Note: the PDK is modified. The flow below ran on ASAP7 with modified .lib files, in which the cells' delays, pin capacitances and power were randomly rescaled. The results are therefore not those of the original ASAP7. The other PDK files (.lef, .gds, wire RC) are unchanged.

## src/rtl/dm_arbiter.sv

```systemverilog
// dm_arbiter
//   Shares the single data-memory port between requester A (CPU load/store
//   unit) and requester B (debug/DMA loader). A granted request is copied
//   into the memory-port registers, presented to the memory for exactly one
//   cycle (ACCESS), and acknowledged the following cycle (DONE) with the data
//   sampled from the memory at the end of ACCESS. Round-robin arbitration
//   alternates the ports when both are requesting.
//
// Ports
//   Clk, Reset                  clock, asynchronous active-low reset
//   a_req/a_wr/a_ad/a_wdata/a_cut  requester A access request and fields
//   a_ack, a_rdata              A completion pulse and read data
//   b_req/b_wr/b_ad/b_wdata/b_cut  requester B access request and fields
//   b_ack, b_rdata              B completion pulse and read data
//   Ad, WrData, MemWr, DMcut_sel   memory port, nonzero only during ACCESS
//   DM                          memory read data (combinational in memory)
//   busy                        high while in ACCESS or DONE
module dm_arbiter #(
  parameter int AW = 16,
  parameter int DW = 32
) (
  input  logic          Clk,
  input  logic          Reset,
  input  logic          a_req,
  input  logic [2:0]    a_wr,
  input  logic [AW-1:0] a_ad,
  input  logic [DW-1:0] a_wdata,
  input  logic [1:0]    a_cut,
  output logic          a_ack,
  output logic [DW-1:0] a_rdata,
  input  logic          b_req,
  input  logic [2:0]    b_wr,
  input  logic [AW-1:0] b_ad,
  input  logic [DW-1:0] b_wdata,
  input  logic [1:0]    b_cut,
  output logic          b_ack,
  output logic [DW-1:0] b_rdata,
  output logic [AW-1:0] Ad,
  output logic [DW-1:0] WrData,
  output logic [2:0]    MemWr,
  output logic [1:0]    DMcut_sel,
  input  logic [DW-1:0] DM,
  output logic          busy
);

  typedef enum logic [1:0] {
    IDLE   = 2'd0,
    ACCESS = 2'd1,
    DONE   = 2'd2
  } state_t;

  // Port identifiers used by owner and rr_last.
  localparam logic PORT_A = 1'b0;
  localparam logic PORT_B = 1'b1;

  state_t state;
  logic   owner;     // port whose access is in ACCESS/DONE
  logic   rr_last;   // port granted most recently

  logic          grant_valid;
  logic          grant_port;
  logic [2:0]    sel_wr;
  logic [AW-1:0] sel_ad;
  logic [DW-1:0] sel_wdata;
  logic [1:0]    sel_cut;

  // Grant decision. In IDLE both ports compete; in DONE only the port that
  // is not being acknowledged may be granted, because the acknowledged port
  // is still holding its (already served) request this cycle.
  always_comb begin
    grant_valid = 1'b0;
    grant_port  = PORT_A;
    case (state)
      IDLE: begin
        if (a_req && b_req) begin
          grant_valid = 1'b1;
          grant_port  = ~rr_last;
        end else if (a_req) begin
          grant_valid = 1'b1;
          grant_port  = PORT_A;
        end else if (b_req) begin
          grant_valid = 1'b1;
          grant_port  = PORT_B;
        end
      end
      DONE: begin
        if (owner == PORT_A && b_req) begin
          grant_valid = 1'b1;
          grant_port  = PORT_B;
        end else if (owner == PORT_B && a_req) begin
          grant_valid = 1'b1;
          grant_port  = PORT_A;
        end
      end
      default: begin
        grant_valid = 1'b0;
        grant_port  = PORT_A;
      end
    endcase
  end

  assign sel_wr    = (grant_port == PORT_B) ? b_wr    : a_wr;
  assign sel_ad    = (grant_port == PORT_B) ? b_ad    : a_ad;
  assign sel_wdata = (grant_port == PORT_B) ? b_wdata : a_wdata;
  assign sel_cut   = (grant_port == PORT_B) ? b_cut   : a_cut;

  // The memory-port registers double as the latched copy of the granted
  // request: loaded at the grant edge, cleared at the edge ending ACCESS, so
  // the memory never sees a nonzero MemWr outside the single ACCESS cycle
  // and later changes on the request inputs cannot reach it.
  always_ff @(posedge Clk or negedge Reset) begin
    if (!Reset) begin
      state     <= IDLE;
      owner     <= PORT_A;
      rr_last   <= PORT_B;
      a_ack     <= 1'b0;
      b_ack     <= 1'b0;
      a_rdata   <= '0;
      b_rdata   <= '0;
      Ad        <= '0;
      WrData    <= '0;
      MemWr     <= '0;
      DMcut_sel <= '0;
      busy      <= 1'b0;
    end else begin
      a_ack     <= 1'b0;
      b_ack     <= 1'b0;
      Ad        <= '0;
      WrData    <= '0;
      MemWr     <= '0;
      DMcut_sel <= '0;
      case (state)
        ACCESS: begin
          // DM is captured for every access, writes included; the memory
          // commits a write on this same edge.
          if (owner == PORT_B) begin
            b_rdata <= DM;
            b_ack   <= 1'b1;
          end else begin
            a_rdata <= DM;
            a_ack   <= 1'b1;
          end
          busy  <= 1'b1;
          state <= DONE;
        end
        default: begin
          // IDLE and DONE share the grant path.
          if (grant_valid) begin
            Ad        <= sel_ad;
            WrData    <= sel_wdata;
            MemWr     <= sel_wr;
            DMcut_sel <= sel_cut;
            owner     <= grant_port;
            rr_last   <= grant_port;
            busy      <= 1'b1;
            state     <= ACCESS;
          end else begin
            busy  <= 1'b0;
            state <= IDLE;
          end
        end
      endcase
    end
  end

endmodule

```

## config.mk

```make
export PLATFORM = asap7
export DESIGN_NAME = dm_arbiter
export DESIGN_NICKNAME = d
export VERILOG_FILES = /design/src/rtl/dm_arbiter.sv
export SDC_FILE = /design/constraint.sdc
export NUM_CORES = 1
export LEC_CHECK = 0
export ABC_CLOCK_PERIOD_IN_PS = 190
export BUFFER_PORTS_ARGS = -buffer_cell BUFx2_ASAP7_75t_R
export CORE_MARGIN = 1.2
export CORE_UTILIZATION = 43
export CORNER = TC
export CTS_CLUSTER_SIZE = 10
export DETAILED_ROUTE_END_ITERATION = 7
export GPL_TIMING_DRIVEN = 0
export HOLD_SLACK_MARGIN = 2.0
export PLACE_DENSITY = 0.7
export SLEW_MARGIN = 10
export SYNTH_ARGS = -nofsm -noshare
export SYNTH_HDL_FRONTEND = slang
export SYNTH_SLANG_ARGS = --single-unit
export TC_NLDM_LIB_FILES = /design/modified/asap7sc7p5t_AO_RVT_TT_nldm_211120.lib /design/modified/asap7sc7p5t_INVBUF_RVT_TT_nldm_220122.lib /design/modified/asap7sc7p5t_OA_RVT_TT_nldm_211120.lib /design/modified/asap7sc7p5t_SIMPLE_RVT_TT_nldm_211120.lib /design/modified/asap7sc7p5t_SEQ_RVT_TT_nldm_220123.lib
```

## constraint.sdc

```tcl
# times in ps, capacitances in fF
create_clock -name Clk -period 190 [get_ports Clk]
set_input_delay 28.5 -clock Clk [delete_from_list [all_inputs] [get_ports Clk]]
set_output_delay 28.5 -clock Clk [all_outputs]
set_load 0.5 [all_outputs]
```

## asap7_excerpts/config.mk

```make
# From asap7/config.mk (excerpt)
# The design's config.mk overrides what is set with ?=.
export DONT_USE_CELLS          = *x1p*_ASAP7* *xp*_ASAP7*
export DONT_USE_CELLS          += SDF* ICG*
export IO_PLACER_H             ?= M4
export IO_PLACER_V             ?= M5
export MIN_ROUTING_LAYER       ?= M2
export MIN_CLK_ROUTING_LAYER   ?= M4
export MAX_ROUTING_LAYER       ?= M7
```

## asap7_excerpts/tech.lef

```lef
# From asap7/lef/asap7_tech_1x_201209.lef (excerpt)
LAYER M2
  TYPE ROUTING ;
  DIRECTION HORIZONTAL ;
  WIDTH 0.018 ;
  PITCH 0.045 0.036 ;
END M2
LAYER M3
  TYPE ROUTING ;
  DIRECTION VERTICAL ;
  PITCH 0.036 ;
  WIDTH 0.018 ;
END M3
LAYER M4
  TYPE ROUTING ;
  DIRECTION HORIZONTAL ;
  PITCH 0.048 ;
  WIDTH 0.024 ;
END M4
LAYER M5
  TYPE ROUTING ;
  DIRECTION VERTICAL ;
  PITCH 0.048 ;
  WIDTH 0.024 ;
END M5
LAYER M6
  TYPE ROUTING ;
  DIRECTION HORIZONTAL ;
  PITCH 0.064 ;
  WIDTH 0.032 ;
END M6
LAYER M7
  TYPE ROUTING ;
  DIRECTION VERTICAL ;
  PITCH 0.064 ;
  WIDTH 0.032 ;
  TYPE ROUTING ;
  DIRECTION VERTICAL ;
END M7
# From asap7/lef/asap7sc7p5t_28_R_1x_220121a.lef (excerpt)
SITE asap7sc7p5t
  CLASS CORE ;
  SIZE 0.054 BY 0.270 ;
END asap7sc7p5t
```

## asap7_excerpts/setRC.tcl

```tcl
# From asap7/setRC.tcl (excerpt)
# Resistance in kohm and capacitance in fF, per um of wire. Final timing uses extracted values instead.
set_layer_rc -layer M2 -resistance 4.62311E-02 -capacitance 1.84542E-01
set_layer_rc -layer M3 -resistance 3.63251E-02 -capacitance 1.53955E-01
set_layer_rc -layer M4 -resistance 2.03083E-02 -capacitance 1.89434E-01
set_layer_rc -layer M5 -resistance 1.93005E-02 -capacitance 1.71593E-01
set_layer_rc -layer M6 -resistance 1.18619E-02 -capacitance 1.76146E-01
set_layer_rc -layer M7 -resistance 1.25311E-02 -capacitance 1.47030E-01
set_wire_rc -signal -resistance 3.23151E-02 -capacitance 1.73323E-01
set_wire_rc -clock -resistance 5.13971E-02 -capacitance 1.44549E-01
```

## asap7_excerpts/modified/cells.lib

```liberty
/* modified .lib: these are not the original PDK's values */
/* Excerpt of the modified library that the flow read. Cells: for some kinds of gate, the type with
   the most instances after synthesis (run 1). It also covers part of the worst setup path after
   layout (run 1). Some of that path's arcs have their delay table, with only the index points near
   the path's slews and loads. Further tables are examples, with their first few index points only.
   Units and nominal conditions, the same in each file, are given once. Everything else is left out.
   */
/* /design/modified/asap7sc7p5t_AO_RVT_TT_nldm_211120.lib (modified) */
library (asap7sc7p5t_AO_RVT_TT_nldm_211120) {
  delay_model : table_lookup;
  capacitive_load_unit (1,ff);
  leakage_power_unit : "1pW";
  time_unit : "1ps";
  voltage_unit : "1V";
  nom_voltage : 0.7;
  lu_table_template (delay_template_7x7_x1) {
    variable_1 : input_net_transition;
    variable_2 : total_output_net_capacitance;
  }
  cell (AO21x1_ASAP7_75t_R) {
    area : 0.08748;
    leakage_power () {
      value : 63.0932;
    }
    pin (Y) {
      direction : output;
      function : "(A1 * A2) + (B)";
      max_capacitance : 46.08;
      timing () {
        related_pin : "A1";
        timing_sense : positive_unate;
        timing_type : combinational;
        cell_rise (delay_template_7x7_x1) {
          index_1 ("5, 10");
          index_2 ("0.72, 1.44, 2.88");
          values ( \
            "11.6117, 13.8907, 18.032", \
            "12.3832, 14.6612, 18.7987" \
          );
        }
      }
    }
    pin (A1) {
      direction : input;
      capacitance : 0.644989;
    }
    pin (A2) {
      direction : input;
      capacitance : 0.661223;
    }
    pin (B) {
      direction : input;
      capacitance : 0.662055;
    }
  }
}
/* /design/modified/asap7sc7p5t_INVBUF_RVT_TT_nldm_220122.lib (modified) */
library (asap7sc7p5t_INVBUF_RVT_TT_nldm_211120) {
  lu_table_template (delay_template_7x7_x1) {
    variable_1 : input_net_transition;
    variable_2 : total_output_net_capacitance;
  }
  power_lut_template (power_template_7x7_x1) {
    variable_1 : input_transition_time;
    variable_2 : total_output_net_capacitance;
  }
  cell (BUFx2_ASAP7_75t_R) {
    area : 0.0729;
    leakage_power () {
      value : 53.2061;
    }
    pin (Y) {
      direction : output;
      function : "A";
      max_capacitance : 92.16;
    }
    pin (A) {
      direction : input;
      capacitance : 0.475508;
    }
  }
  cell (BUFx6f_ASAP7_75t_R) {
    area : 0.1458;
    pin (Y) {
      direction : output;
      function : "A";
      max_capacitance : 184.32;
      timing () {
        related_pin : "A";
        timing_sense : positive_unate;
        timing_type : combinational;
        cell_fall (delay_template_7x7_x1) {
          index_1 ("5, 10, 20");
          index_2 ("5.76, 11.52");
          values ( \
            "14.8455, 17.9286", \
            "16.3477, 19.437", \
            "19.2527, 22.3423" \
          );
        }
      }
    }
    pin (A) {
      direction : input;
      capacitance : 1.07055;
    }
  }
  cell (INVx1_ASAP7_75t_R) {
    area : 0.04374;
    leakage_power () {
      value : 25.5794;
    }
    pin (Y) {
      direction : output;
      function : "!A";
      max_capacitance : 46.08;
      timing () {
        related_pin : "A";
        timing_sense : negative_unate;
        timing_type : combinational;
        cell_rise (delay_template_7x7_x1) {
          index_1 ("5, 10, 20");
          index_2 ("0.72, 1.44");
          values ( \
            "7.32158, 10.4317", \
            "9.22132, 12.3129", \
            "12.2888, 16.1847" \
          );
        }
      }
      internal_power () {
        related_pin : "A";
        rise_power (power_template_7x7_x1) {
          index_1 ("5, 10, 20");
          index_2 ("0.72, 1.44");
          values ( \
            "0.0923978, 0.0948153", \
            "0.0883401, 0.0906209", \
            "0.0869174, 0.0883591" \
          );
        }
      }
    }
    pin (A) {
      direction : input;
      capacitance : 0.675722;
    }
  }
}
/* /design/modified/asap7sc7p5t_OA_RVT_TT_nldm_211120.lib (modified) */
library (asap7sc7p5t_OA_RVT_TT_nldm_211120) {
  lu_table_template (delay_template_7x7_x1) {
    variable_1 : input_net_transition;
    variable_2 : total_output_net_capacitance;
  }
  cell (OA211x2_ASAP7_75t_R) {
    area : 0.11664;
    pin (Y) {
      direction : output;
      function : "(A1 * B * C) + (A2 * B * C)";
      max_capacitance : 92.16;
      timing () {
        related_pin : "A1";
        timing_sense : positive_unate;
        timing_type : combinational;
        cell_fall (delay_template_7x7_x1) {
          index_1 ("20, 40");
          index_2 ("1.44, 2.88");
          values ( \
            "25.0249, 27.8313", \
            "28.5519, 31.3219" \
          );
        }
      }
    }
    pin (A1) {
      direction : input;
      capacitance : 0.458806;
    }
    pin (A2) {
      direction : input;
      capacitance : 0.485894;
    }
    pin (B) {
      direction : input;
      capacitance : 0.370183;
    }
    pin (C) {
      direction : input;
      capacitance : 0.380187;
    }
  }
  cell (OA21x2_ASAP7_75t_R) {
    area : 0.10206;
    leakage_power () {
      value : 64.0159;
    }
    pin (Y) {
      direction : output;
      function : "(A1 * B) + (A2 * B)";
      max_capacitance : 92.16;
      timing () {
        related_pin : "A2";
        timing_sense : positive_unate;
        timing_type : combinational;
        cell_rise (delay_template_7x7_x1) {
          index_1 ("5, 10, 20");
          index_2 ("1.44, 2.88, 5.76");
          values ( \
            "14.547, 17.1545, 21.6722", \
            "15.5908, 18.1992, 22.7148", \
            "17.8079, 20.4401, 24.9513" \
          );
        }
      }
    }
    pin (A1) {
      direction : input;
      capacitance : 0.521403;
    }
    pin (A2) {
      direction : input;
      capacitance : 0.549798;
    }
    pin (B) {
      direction : input;
      capacitance : 0.538295;
    }
  }
}
/* /design/modified/asap7sc7p5t_SIMPLE_RVT_TT_nldm_211120.lib (modified) */
library (asap7sc7p5t_SIMPLE_RVT_TT_nldm_211120) {
  lu_table_template (delay_template_7x7_x1) {
    variable_1 : input_net_transition;
    variable_2 : total_output_net_capacitance;
  }
  power_lut_template (power_template_7x7_x1) {
    variable_1 : input_transition_time;
    variable_2 : total_output_net_capacitance;
  }
  cell (AND2x2_ASAP7_75t_R) {
    area : 0.08748;
    leakage_power () {
      value : 113.837;
    }
    pin (Y) {
      direction : output;
      function : "(A * B)";
      max_capacitance : 92.16;
      timing () {
        related_pin : "A";
        timing_sense : positive_unate;
        timing_type : combinational;
        cell_rise (delay_template_7x7_x1) {
          index_1 ("5, 10, 20");
          index_2 ("1.44, 2.88");
          values ( \
            "19.4254, 23.0074", \
            "20.6363, 24.2075", \
            "22.944, 26.5091" \
          );
        }
      }
    }
    pin (A) {
      direction : input;
      capacitance : 0.546158;
    }
    pin (B) {
      direction : input;
      capacitance : 0.594744;
    }
  }
  cell (NOR2x1_ASAP7_75t_R) {
    area : 0.08748;
    leakage_power () {
      value : 38.5695;
    }
    pin (Y) {
      direction : output;
      function : "(!A * !B)";
      max_capacitance : 46.08;
      timing () {
        related_pin : "B";
        timing_sense : negative_unate;
        timing_type : combinational;
        cell_rise (delay_template_7x7_x1) {
          index_1 ("10, 20, 40");
          index_2 ("0.72, 1.44");
          values ( \
            "7.09082, 9.29246", \
            "8.96287, 11.5524", \
            "11.4432, 14.9021" \
          );
        }
      }
      internal_power () {
        related_pin : "B";
        rise_power (power_template_7x7_x1) {
          index_1 ("5, 10, 20");
          index_2 ("0.72, 1.44, 2.88");
          values ( \
            "0.164218, 0.167437, 0.169749", \
            "0.159012, 0.163964, 0.165338", \
            "0.155437, 0.158076, 0.161008" \
          );
        }
      }
    }
    pin (A) {
      direction : input;
      capacitance : 0.941278;
    }
    pin (B) {
      direction : input;
      capacitance : 0.956149;
    }
  }
  cell (OR2x2_ASAP7_75t_R) {
    area : 0.08748;
    leakage_power () {
      value : 72.0893;
    }
    pin (Y) {
      direction : output;
      function : "(A) + (B)";
      max_capacitance : 92.16;
      timing () {
        related_pin : "A";
        timing_sense : positive_unate;
        timing_type : combinational;
        cell_rise (delay_template_7x7_x1) {
          index_1 ("5, 10, 20");
          index_2 ("1.44, 2.88");
          values ( \
            "11.401, 13.4798", \
            "12.488, 14.5767", \
            "14.563, 16.6248" \
          );
        }
      }
    }
    pin (A) {
      direction : input;
      capacitance : 0.456045;
    }
    pin (B) {
      direction : input;
      capacitance : 0.468688;
    }
  }
  cell (TIEHIx1_ASAP7_75t_R) {
    area : 0.04374;
    leakage_power () {
      value : 0.341965;
    }
    pin (H) {
      direction : output;
      function : "1";
    }
  }
}
/* /design/modified/asap7sc7p5t_SEQ_RVT_TT_nldm_220123.lib (modified) */
library (asap7sc7p5t_SEQ_RVT_TT_nldm_220123) {
  lu_table_template (delay_template_7x7) {
    variable_1 : input_net_transition;
    variable_2 : total_output_net_capacitance;
  }
  power_lut_template (passive_power_template_7x1) {
    variable_1 : input_transition_time;
  }
  cell (DFFASRHQNx1_ASAP7_75t_R) {
    area : 0.37908;
    leakage_power () {
      value : 161.591;
    }
    pin (QN) {
      direction : output;
      function : "IQN";
      max_capacitance : 46.08;
      timing () {
        related_pin : "CLK";
        timing_sense : non_unate;
        timing_type : rising_edge;
        cell_fall (delay_template_7x7) {
          index_1 ("10, 20");
          index_2 ("2.88, 5.76");
          values ( \
            "51.7091, 61.7809", \
            "54.2297, 64.3033" \
          );
        }
      }
    }
    pin (CLK) {
      direction : input;
      capacitance : 0.45827;
      internal_power () {
        when : "(!D * !RESETN * !SETN * !QN)";
        rise_power (passive_power_template_7x1) {
          index_1 ("5, 10, 20");
          values ( \
            "0.149528, 0.1479, 0.145168" \
          );
        }
      }
    }
    pin (D) {
      direction : input;
      capacitance : 0.556062;
    }
    pin (RESETN) {
      direction : input;
      capacitance : 0.732392;
    }
    pin (SETN) {
      direction : input;
      capacitance : 1.06866;
    }
    ff (IQN,IQNN) {
      clear : "!SETN";
      clocked_on : "CLK";
      next_state : "!D";
      preset : "!RESETN";
    }
  }
}
```

Results with the modified .lib:
* Yosys cells after proc, flatten, opt, wreduce, memory -nomap -nowiden
Index checks and enable logic that the tools add are counted.
Storage, ports and cells: bits in registers 124, bits of input ports 142, output and inout port bits 120, word-level logic and storage cells 54
Cells by class: equal/unequal tests 2, multiplexer cells 30, bitwise gates (word level) 3, reduce and logical (&&, ||, !) cells 7
Operators with widths (count):
- 2-to-1 mux 32 bit | 3
- 2-to-1 mux 16 bit | 3
- 2-to-1 mux 1 bit | 15
- 2-to-1 mux 3 bit | 3
- 2-to-1 mux 2 bit | 4
- AND reduction 2 bit | 3
- one-hot mux 1 bit (2 select lines) | 2
- logical AND 1 bit | 3
- inverter 1 bit | 3
- equality test 2 x 1 -> 1 bit (second input constant) | 1
- equality test 2 bit (second input constant) | 1
- zero test 2 bit | 1

* Longest topological paths before layout
Gate-level depths: netlist (run 1).
depth after elaboration 7, depth in mapped cells 6, mapped depth without buffers 4

* Worst setup path before layout (run 1)
No wires, ideal clock.
path kind register to register, start point register owner, end point register Ad[0], setup time 13.8 ps, arrival 168.5 ps, data required time 176.2 ps, path slack 7.7 ps, stages on the path, launching flop included 7, buffers on the path 2, clock period less this slack 182.3 ps, path through DFFASRHQNx1 -> INVx1 -> AO21x1 -> OA21x2 -> BUFx3 -> BUFx2 -> OA21x2
Between the ends: cells in the longest elaborated chain, start to end 7
RTL lines:
- start: declaration | RTL line 57 | logic owner;
- start signal: assignment | RTL line 153 | owner <= grant_port;
- inverter 1 bit (no source line)
- logical AND 1 bit | RTL line 87 | if (owner == PORT_A && b_req) begin
- 2-to-1 mux 1 bit | RTL line 87
- one-hot mux 1 bit (2 select lines) | RTL line 73 | case (state)
- 2-to-1 mux 16 bit | RTL line 103 | assign sel_ad = (grant_port == PORT_B) ? b_ad : a_ad;
- 2-to-1 mux 16 bit * | RTL line 148 | if (grant_valid) begin
- 2-to-1 mux 16 bit * | RTL line 132 | case (state)
- end signal: assignment | RTL line 149 | Ad <= sel_ad;
- end: declaration | RTL line 38 | output logic [AW-1:0] Ad,
Mark *: on every way between the ends. The rest lies on a longest branch, timed or not. A chain may end at the register's enable or synchronous reset.

* Worst setup path in the final report (run 1)
start point register state[1], end point register Ad[12]
Between the ends: cells in the longest elaborated chain, start to end 5
RTL lines:
- start: declaration | RTL line 56 | state_t state;
- start signal: assignment | RTL line 113 | state <= IDLE;
- start signal: assignment | RTL line 144 | state <= DONE;
- start signal: assignment | RTL line 156 | state <= ACCESS;
- equality test 2 bit / zero test 2 bit (equally long branches) | RTL line 73
- one-hot mux 1 bit (2 select lines) | RTL line 73
- 2-to-1 mux 16 bit | RTL line 103
- 2-to-1 mux 16 bit | RTL line 148
- 2-to-1 mux 16 bit * | RTL line 132
Marked as above.

* The excerpt's cells in the synthesized netlist (run 1)
Instances and area:
- INVx1 | count 179, total area 7.829 um^2
- DFFASRHQNx1 | count 124, total area 47.006 um^2
- NOR2x1 | count 85, total area 7.436 um^2
- AO21x1 | count 64, total area 5.599 um^2
- OA21x2 | count 56, total area 5.715 um^2
- AND2x2 | count 55, total area 4.811 um^2
- BUFx2 | count 19, total area 1.385 um^2
- OR2x2 | count 2, total area 0.175 um^2
- BUFx6f | count 1, total area 0.146 um^2
- OA211x2 | count 1, total area 0.117 um^2
- TIEHIx1 | count 1, total area 0.044 um^2
- types not in the excerpt (6) | count 49, total area 4.593 um^2
- all cells | count 636, total area 84.856 um^2

* Worst setup path after layout (run 1), arc by arc
Loads are pin plus wire capacitance. Wire resistance can move a delay away from a plain table lookup.
Launch: path kind register to register, clock arrival at the launching flip-flop 63.6 ps
Arcs:
- DFFASRHQNx1 | arc CLK->QN, transitions rise->fall, input wire delay 0.0 ps, input transition 10.4 ps, fanout 4, load capacitance 3.28 fF, cell delay 53.1 ps
- OA211x2 | arc A1->Y, transitions fall->fall, input wire delay 0.3 ps, input transition 31.2 ps, fanout 2, load capacitance 1.33 fF, cell delay 26.7 ps
- OA31x2 | arc B1->Y, transitions fall->fall, input wire delay 0.1 ps, input transition 10.7 ps, fanout 5, load capacitance 4.93 fF, cell delay 26.0 ps
- BUFx6f | arc A->Y, transitions fall->fall, input wire delay 0.7 ps, input transition 19.1 ps, fanout 5, load capacitance 8.07 fF, cell delay 19.8 ps
- BUFx6f | arc A->Y, transitions fall->fall, input wire delay 0.6 ps, input transition 12.4 ps, fanout 10, load capacitance 11.01 fF, cell delay 19.0 ps
- NOR2x1 | arc B->Y, transitions fall->rise, input wire delay 2.0 ps, input transition 16.5 ps, fanout 1, load capacitance 0.64 fF, cell delay 8.0 ps
- OA21x2 | arc A2->Y, transitions rise->rise, input wire delay 0.1 ps, input transition 9.2 ps, fanout 1, load capacitance 0.69 fF, cell delay 14.0 ps
End of the path: arrival 234.2 ps, data required time 239.4 ps, path slack 5.2 ps

Results with the modified .lib:
==> results.md, run 1 <==
- Largest net degree at the start of global routing: 38
- Crit path max fanout: 10
- Post-DP HPWL: 1.644 mm
- Drt pass-1 iters: 4
- Register area share after synthesis: 55.40%
- GP Congestion: 0.5619
- Period utilisation layout: 97.29%
- DRC viols: 0
- Power Dens Cells: 23770 nW/µm²
- Layout cell share with drive strength beyond 1: 50.77%
- Critical Path RT: 239 ps
- I/O Buffers: 261
- Die area: 270.5 µm²
- Compound-gate portion of the synthesized area: 14.00%
- Clock-pin slew on the worst setup and hold paths: 11 ps
- Later-pin clock latency in the skew report: 64 ps
- Synth top area share: 55.40%
- Via Count: 7288
- Crit end category: register
- XOR/XNOR Fraction of Synth Area: 0%
- Layout Utilization: 69.11%
- DIE WIDTH: 16.45 µm
- Number of global-route vias before repair: 7177
- Ys Warns: 1
- CTS sink cnt: 124
- Final setup fails: 0
- Simple-gate area share of the yosys netlist: 18.04%
- Async set-reset flop share out of synthesis: 100.0%
- Layout area overhead: 56.86%
- CP Buf/Inv Count: 2
- Crit-path cells: OA211x2 -> OA31x2 -> BUFx6f -> BUFx6f -> NOR2x1 -> OA21x2
- Net switching power: 0.001308 W
- Clk_skew: 3.712 ps
- MaxCap Viol Count: 0
- NumNets Final: 1366
- Hold_ws: 7.633 ps
- Power, Total: 0.003164 W
- Initial Util: 44.06%
- CTS tree: done
- Final Routed Wirelength: 2.225 mm
- CTS H-tree depth: 4
- Logic pwr share: 50.0%
- P_leak: 46.32 nW
- Fillcell total: 1026
- Max-slew violations: 0
- DP Worst Slack: -14.69 ps
- Cell with the largest stage delay on the worst path: DFFASRHQNx1
- Cts bufs inserted: 17
- Maximum buffer depth of the clock tree: 2
- Synth area leaders: DFFASRHQNx1 55%, INVx1 9.2%, NOR2x1 8.8%
- Initial DRC count: 96
- Most used flip-flop cell after synthesis: DFFASRHQNx1
- Area share of fa/ha/maj cells after synthesis: 0%
- Root Buffer: BUFx4
- GR Overflow Total: 0
- Total Routing Usage GR: 10.13%
- Placed inst area: 113.2 µm²
- Ant. Diodes: 0
- Syn Inst Count: 636
- Post-synthesis cell type count: 17
- Switching Share: 41.33%
- Top post-synthesis cells by count: 179 x INVx1, 124 x DFFASRHQNx1, 85 x NOR2x1
- Max incr delay on CP: 53 ps
- Hold Path Class: input pin to register
- Post-synth top area cell: DFFASRHQNx1
- Via-per-instance ratio: 5.443
- Worst path most repeated cell: BUFx6f
- Maximum clock rate: 5410 MHz
- Crit path DAT: 234 ps
- Syn Area/Cell: 0.1334 µm²
- Worst slew pin tran: 97.70 ps
- Max VDD drop: 6.831 mV
- WS Path Type: register to register
- Final hold violation count: 0
- RSZ-0062 raised after global routing: no
- Cell area after layout: 133.1 µm²
- Synthesized cell area: 84.86 µm²
- Core Area: 192.6 µm²
- Status: finished, final reports clean
- Critical Path Start Type: register
- Int Pwr: 0.001856 W
- Die H: 16.45 µm
- Avg WL per Cell: 1.662 µm
- Final ANT Viol Nets: 0
- Seq pwr share: 25.6%
- Main combinational cell family by area after synthesis: simple AND/OR/NAND/NOR gates
- #FFs+latches synth: 124
- Clk pwr share: 24.5%
- Row cnt: 51
- I/O pins: 262
- First-pass GRT wire length: 3.461 mm
- Final Worst Setup Slack: 5.151 ps
- Count leader, synth: INVx1
- Slew margin rel.: 69.47%
- Delay-heaviest family, CP: compound AO/OA/AOI/OAI gates
- Min Tclk post-route: 184.8 ps
==> layout make-up <==
class                      instances  area [µm²]  share of cell area, %
tap                              102       2.974                  2.235
clock buffer                      25       5.220                  3.922
sequential                       124       47.01                  35.32
clock inverter                     7      0.4957                 0.3724
timing repair buffer             445       33.29                  25.01
buffer                            33       3.426                  2.574
tie                              124       5.424                  4.075
multi-input combinational        300       27.41                  20.59
inverter                         179       7.859                  5.904
==> state kept, by name (all words and copies together) (netlist names) <==
signal and flops:
DMcut_sel 2, Ad 16, b_rdata 32, state 2, busy 1, rr_last 1, owner 1, MemWr 3
a_ack 1, WrData 32, b_ack 1, a_rdata 32
==> power groups by stage <==
stage	Sequential (W)	Clock [W]	Combinational [W]
final	0.000809	0.000774	0.00158
after floorplan	0.000801	0	0.000967
after global placement	0.000814	0	0.00146
after CTS	0.000811	0.000781	0.00156
after detailed placement	0.000818	0	0.00148
after global routing	0.000827	0.000806	0.00169
==> layout by cell type (no fill, tap or decap), types with 11 or more instances in the layout <==
master         n
BUFx2        449
INVx1        177
DFFASRHQNx1  124
TIEHIx1      124
NOR2x1        85
AO21x1        64
OA21x2        56
AND2x2        55
AND3x1        32
BUFx10        16
BUFx3         15
BUFx4f        11
==> tightest hold or removal path, cell delays in order <==
cell	delay (ps)
BUFx2	12
BUFx2	14
AND3x1	14
AO21x1	12
==> logic make-up (layout without fill, tap and decap cells) <==
| logic type | count (synthesis) | count (layout) |
|---|---|---|
| AOI/OAI and AO/OA | 124 | 125 |
| buffers and inverters | 212 | 689 |
| DFF | 124 | 124 |
| other | 1 | 124 |
| and+or+nand+nor | 175 | 175 |
==> worst paths after layout <==
path,depth (start not counted),slack (ps),endpoint,start
max,6,5,Ad[12],state[1]
min,4,8,b_rdata[10],DM[10]
max reg2reg,6,5,Ad[12],state[1]
min reg2reg,1,47,rr_last,rr_last
max in group asynchronous,7,99,WrData[25],Reset
min in group asynchronous,5,12,a_rdata[20],Reset
==> per-layer routing <==
layer	vias to the layer above	wire length (µm)	track usage, %	share of wire (%)
M4	133	387	6.857	17
M5	0	122	3.673	5.5
M1	2920	-	-	-
M7	-	0	0	0
M2	3684	706	19.95	32
M3	551	1007	19.63	45
M6	0	0	0	0
==> timing repair <==
item	4_1_cts	5_1_grt
cloned	0	2
endpoints found under the setup margin	34	84
pin swaps	0	2
setup buffers	4	2
endpoints found under the hold margin	144	0
resized for setup	6	15
hold buffers	174	0
==> stage by stage <==
step                      instances  setup TNS (ps)
after floorplan                 759               0
after global placement         1122           -2534
after detailed placement       1125          -367.0
after CTS                      1335               0
after global routing           1339               0
final                          1339               0
No activity file was read; power rests on OpenSTA's default activity.
==> run 2, diff against run 1 <==
--- a/config.mk
+++ b/config.mk
@@ -10,6 +10,7 @@
 export CORE_MARGIN = 1.2
 export CORE_UTILIZATION = 43
 export CORNER = TC
+export CTS_BUF_LIST = BUFx8_ASAP7_75t_R
 export CTS_CLUSTER_SIZE = 10
 export DETAILED_ROUTE_END_ITERATION = 7
 export GPL_TIMING_DRIVEN = 0
Results with the modified .lib:
==> run 2 against run 1 <==
Largest power group unchanged; clock skew fell by 1.4 ps; critical path depth did not move; die area did not move; highest routed layer unchanged.
==> results.md, run 2 (same netlist as run 1, synthesis figures left out) <==
- Status: finished, final reports clean
- Post-DP HPWL: 1.644 mm
- Commonest non-fill, non-tap cell in the layout: BUFx2
- Clk_skew: 2.351 ps
- Layout area overhead: 43.57%
- Power Dens Cells: 24310 nW/µm²
- Cell with the largest stage delay on the worst path: DFFASRHQNx1
- Max-slew violations: 0
- Slew margin rel.: 76.41%
- P_leak: 41.85 nW
- Critical Path RT: 224 ps
- Via-per-instance ratio: 5.433
- RSZ-0062 raised after global routing: yes
- Row cnt: 51
- I/O Buffers: 261
- Maximum clock rate: 5335 MHz
- Via Count: 6514
- Number of global-route vias before repair: 6302
- NumNets Final: 1226
- Final Worst Setup Slack: 2.554 ps
- Root Buffer: BUFx8
- Critical Path Start Type: register
- Crit path DAT: 222 ps
- Worst slew pin tran: 75.49 ps
- Later-pin clock latency in the skew report: 48 ps
- WS Path Type: register to register
- I/O pins: 262
- Clock-pin slew on the worst setup and hold paths: 12 ps
- Largest net degree at the start of global routing: 38
- MaxCap Viol Count: 0
- Maximum buffer depth of the clock tree: 2
- DP Worst Slack: -14.69 ps
- GP Congestion: 0.5619
- DRC viols: 0
- Hold Path Class: input pin to asynchronous set/reset pin
- Final hold violation count: 0
- CTS H-tree depth: 4
- Avg WL per Cell: 1.710 µm
- Final ANT Viol Nets: 0
- Ant. Diodes: 0
- Final Routed Wirelength: 2.050 mm
- Cts bufs inserted: 17
- Most frequent cells in the layout: 306 x BUFx2, 178 x INVx1, 124 x DFFASRHQNx1, 124 x TIEHIx1, 85 x NOR2x1
- Final setup fails: 0
- GR Overflow Total: 0
- Drt pass-1 iters: 4
- Die H: 16.45 µm
- Initial Util: 44.06%
- Crit-path cells: OA211x2 -> OA31x2 -> BUFx6f -> BUFx12f -> NOR2x1 -> OA21x2
- Layout cell share with drive strength beyond 1: 44.39%
- Crit path max fanout: 10
- CTS sink cnt: 124
- DIE WIDTH: 16.45 µm
- Max incr delay on CP: 56 ps
- Initial DRC count: 91
- Die area: 270.5 µm²
- Delay-heaviest family, CP: compound AO/OA/AOI/OAI gates
- Hold_ws: 1.846 ps
- Max VDD drop: 5.974 mV
- CTS tree: done
- Fillcell total: 1150
- Biggest regs: WrData (32), a_rdata (32), b_rdata (32)
- First-pass GRT wire length: 3.127 mm
- Total Routing Usage GR: 9.288%
- Core Area: 192.6 µm²
- Period utilisation layout: 98.66%
- Crit end category: register
- CP Buf/Inv Count: 2
- Min Tclk post-route: 187.4 ps
## run 2: changes by cell type in the layout (fill, tap and decap cells not counted), sizes merged
| cell | before | now |
|---|---|---|
| INV | 186 | 190 |
| BUF | 503 | 359 |
## run 2: final timing paths
| check | endpoint | cells past startpoint | slack (ps) | from |
|---|---|---|---|---|
| max | Ad[12] | 6 | 3 | owner |
| min | a_rdata[15] | 2 | 2 | Reset |
| max reg2reg | Ad[12] | 6 | 3 | owner |
| min reg2reg | rr_last | 1 | 47 | rr_last |
| max in group asynchronous | WrData[25] | 5 | 77 | Reset |
| min in group Clk | a_rdata[7] | 3 | 10 | DM[7] |
## run 2: layout make-up
class	instances	area (µm²)	share of cell area, %
inverter	179	7.859	6.450
timing repair buffer	305	23.08	18.94
multi-input combinational	300	27.41	22.50
tap	102	2.974	2.441
clock buffer	21	3.674	3.016
clock inverter	11	0.8019	0.6582
sequential	124	47.01	38.58
tie	124	5.424	4.452
buffer	33	3.601	2.956
## run 2: through the flow
| step | power (W) | util [%] | setup TNS, ps | std cells | instance area, µm² |
|---|---|---|---|---|---|
| floorplan | 0.001768 | - | 0 | 759 | 90.24 |
| global placement | 0.002272 | 58.28 | -2534 | 1122 | 112.2 |
| detailed placement | 0.002295 | 58.79 | -367.0 | 1125 | 113.2 |
| CTS | 0.002944 | 62.57 | -83.88 | 1194 | 120.5 |
| global route | 0.003128 | 63.26 | -1.133 | 1199 | 121.8 |
| finish | 0.002961 | 63.26 | 0 | 1199 | 121.8 |
## run 2: where the power goes
part / leakage, nW / internal [W] / switching (W)
clock: 2.38 / 0.000310 / 0.000304
combinational: 28.2 / 0.000715 / 0.000822
sequential: 11.3 / 0.000661 / 0.000149
total: 41.9 / 0.00169 / 0.00127
## run 2: repair_timing
item / in CTS / in global routing
setup buffers: 3 / 3
hold endpoints to repair: 59 / 0
setup endpoints to repair: 46 / 75
pin swaps: 0 / 1
hold buffers: 34 / 0
cloned: 0 / 2
gates resized for setup: 4 / 21
## run 2: per-layer routing
layer  global-route usage (%)  up-vias  wire length, µm
M5                      4.221        0              142
M1                          -     2640                -
M3                      16.59      479              875
M7                          0        -                0
M4                      7.912      142              403
M2                      17.72     3253              628
M6                          0        0                0
## run 2: worst reg2reg max path, stage delays in order, from the launching register on
cell,delay [ps]
DFFASRHQNx1,56
OA211x2,28
OA31x2,27
BUFx6f,22
BUFx12f,18
NOR2x1,10
OA21x2,14
==> run 3, diff against run 2 <==
--- a/config.mk
+++ b/config.mk
@@ -15,8 +15,8 @@
 export DETAILED_ROUTE_END_ITERATION = 7
 export GPL_TIMING_DRIVEN = 0
 export HOLD_SLACK_MARGIN = 2.0
-export PLACE_DENSITY = 0.7
-export SLEW_MARGIN = 10
+export PLACE_DENSITY = 0.78
+export SLEW_MARGIN = 20
 export SYNTH_ARGS = -nofsm -noshare
 export SYNTH_HDL_FRONTEND = slang
 export SYNTH_SLANG_ARGS = --single-unit
==> constraint.sdc (replaced) <==
# times in ps, capacitances in fF
create_clock -name Clk -period 190 [get_ports Clk]
set_input_delay 19 -clock Clk [delete_from_list [all_inputs] [get_ports Clk]]
set_output_delay 19 -clock Clk [all_outputs]
set_load 0.5 [all_outputs]
Results with the modified .lib:
==> run 3 against run 2 <==
Total power increased by 2.3%; worst setup slack got worse by 0.62 ps; final cell count increased by 6.3%; sequential cell count unchanged; sequential power about the same; clock skew decreased by 0.21 ps; largest cell class unchanged; register-to-register slack about the same.
==> results.md, run 3 (same netlist as run 1, synthesis figures left out) <==
- Status: finished, final reports clean
- Row cnt: 51
- Number of global-route vias before repair: 6839
- Max incr delay on CP: 52 ps
- Largest net degree at the start of global routing: 59
- GR Overflow Total: 0
- Layout Utilization: 66.62%
- Placed inst area: 112.9 µm²
- CTS H-tree depth: 4
- Commonest non-fill, non-tap cell in the layout: BUFx2
- WL M3: 1.009 mm
- Via-per-instance ratio: 5.491
- Drt pass-1 iters: 3
- P_leak: 45.03 nW
- DRC viols: 0
- FF-to-FF path depth: 6
- Crit end category: register
- Core Area: 192.6 µm²
- Critical Path RT: 224 ps
- Slew margin rel.: 68.15%
- Maximum buffer depth of the clock tree: 2
- Via Count: 7001
- Ant. Diodes: 0
- Power, Total: 0.003030 W
- Initial DRC count: 92
- M4 Wirelength: 413 µm
- GP Congestion: 0.5641
- Final Routed Wirelength: 2.203 mm
- Most frequent cells in the layout: 380 x BUFx2, 179 x INVx1, 124 x DFFASRHQNx1, 124 x TIEHIx1, 85 x NOR2x1
- CTS sink cnt: 124
- Clock-pin slew on the worst setup and hold paths: 12 ps
- Avg WL per Cell: 1.728 µm
- I/O Buffers: 261
- Register area: 47.01 µm²
- Final hold violation count: 0
- Crit path DAT: 222 ps
- Cell with the largest stage delay on the worst path: DFFASRHQNx1
- WS Path Type: register to register
- RSZ-0062 raised after global routing: yes
- Die H: 16.45 µm
- Period utilisation layout: 98.98%
- NumNets Final: 1304
- Non-filler cells, final: 1275
- CP Buf/Inv Count: 2
- First-pass GRT wire length: 3.386 mm
- Worst slew pin tran: 101.9 ps
- I/O pins: 262
- Min Tclk post-route: 188.1 ps
- Layout area overhead: 51.20%
- DIE WIDTH: 16.45 µm
- Max VDD drop: 7.143 mV
- Final ANT Viol Nets: 0
- Crit path max fanout: 10
- Root Buffer: BUFx8
- MaxCap Viol Count: 0
- Later-pin clock latency in the skew report: 47 ps
- Cell area after layout: 128.3 µm²
- Top Metal Used: M5
- Hold Crit Depth: 4
- Layout cell share with drive strength beyond 1: 47.91%
- Final setup fails: 0
- Critical path depth in cells: 6
- CTS tree: done
- Hold Path Class: input pin to register
- Power Dens Cells: 23620 nW/µm²
- Area of the multi-input gates: 27.48 µm²
- Clk_skew: 2.145 ps
- Routed M2 length: 658 µm
- Initial Util: 44.06%
- Delay-heaviest family, CP: compound AO/OA/AOI/OAI gates
- Biggest regs: WrData (32), a_rdata (32), b_rdata (32)
- Post-DP HPWL: 1.620 mm
- Cts bufs inserted: 17
- Critical Path Start Type: register
- Maximum clock rate: 5317 MHz
- Hold_ws: 3.486 ps
- Crit-path cells: OA211x2 -> OA31x2 -> BUFx6f -> BUFx12f -> AND2x2 -> OA21x2
- Fillcell total: 990
- Cells after DPL: 1124
- Die area: 270.5 µm²
- Total Routing Usage GR: 9.910%
- Max-slew violations: 0
## run 3: repair_timing
| action | 4_1_cts | 5_1_grt |
|---|---|---|
| pin swaps | 0 | 1 |
| setup buffers | 4 | 5 |
| resized for setup | 9 | 37 |
| setup endpoints to repair | 43 | 77 |
| endpoints found under the hold margin | 118 | 3 |
| hold buffers | 106 | 3 |
| gates cloned | 0 | 3 |
## run 3: per-stage QoR
step | worst slack [ps] | setup TNS [ps]
floorplan | 7.714 | 0
global placement | -71.47 | -1329
detailed placement | -16.59 | -421.7
CTS | -1.059 | -4.135
global route | -3.424 | -58.03
finish | 1.932 | 0
## run 3: worst reg2reg max path, stage by stage, from the launching register on
cell	delay, ps
DFFASRHQNx1	52
OA211x2	23
OA31x2	28
BUFx6f	20
BUFx12f	16
AND2x2	21
OA21x2	14
## run 3: worst paths after layout
| kind | from | endpoint | slack [ps] |
|---|---|---|---|
| max reg2reg | state[1] | Ad[7] | 2 |
| min | a_wr[1] | MemWr[1] | 3 |
| min reg2reg | rr_last | rr_last | 43 |
| min in group asynchronous | Reset | a_rdata[19] | 13 |
| max | state[1] | Ad[7] | 2 |
| max in group asynchronous | Reset | rr_last | 111 |
## run 3: cell type report
cell class | count | area share, %
Sequential cell | 124 | 36.64
Tie cell | 124 | 4.227
Inverter | 179 | 6.125
Clock buffer | 21 | 2.864
Buffer | 33 | 3.420
Clock inverter | 9 | 0.4432
Multi-Input combinational cell | 299 | 21.42
Timing Repair Buffer | 384 | 22.55
Tap cell | 102 | 2.318
## run 3: per-layer routing
layer / global-route usage, % / vias to the layer above
M1: - / 2791
M6: 0 / 0
M3: 19.37 / 526
M5: 3.322 / 0
M2: 18.28 / 3567
M7: 0 / -
M4: 8.088 / 117
## run 3: power breakdown
group | switching (W) | total, W | internal (W)
clock | 0.000282 | 0.000587 | 0.000304
combinational | 0.000859 | 0.00163 | 0.000775
sequential | 0.000148 | 0.000809 | 0.000661
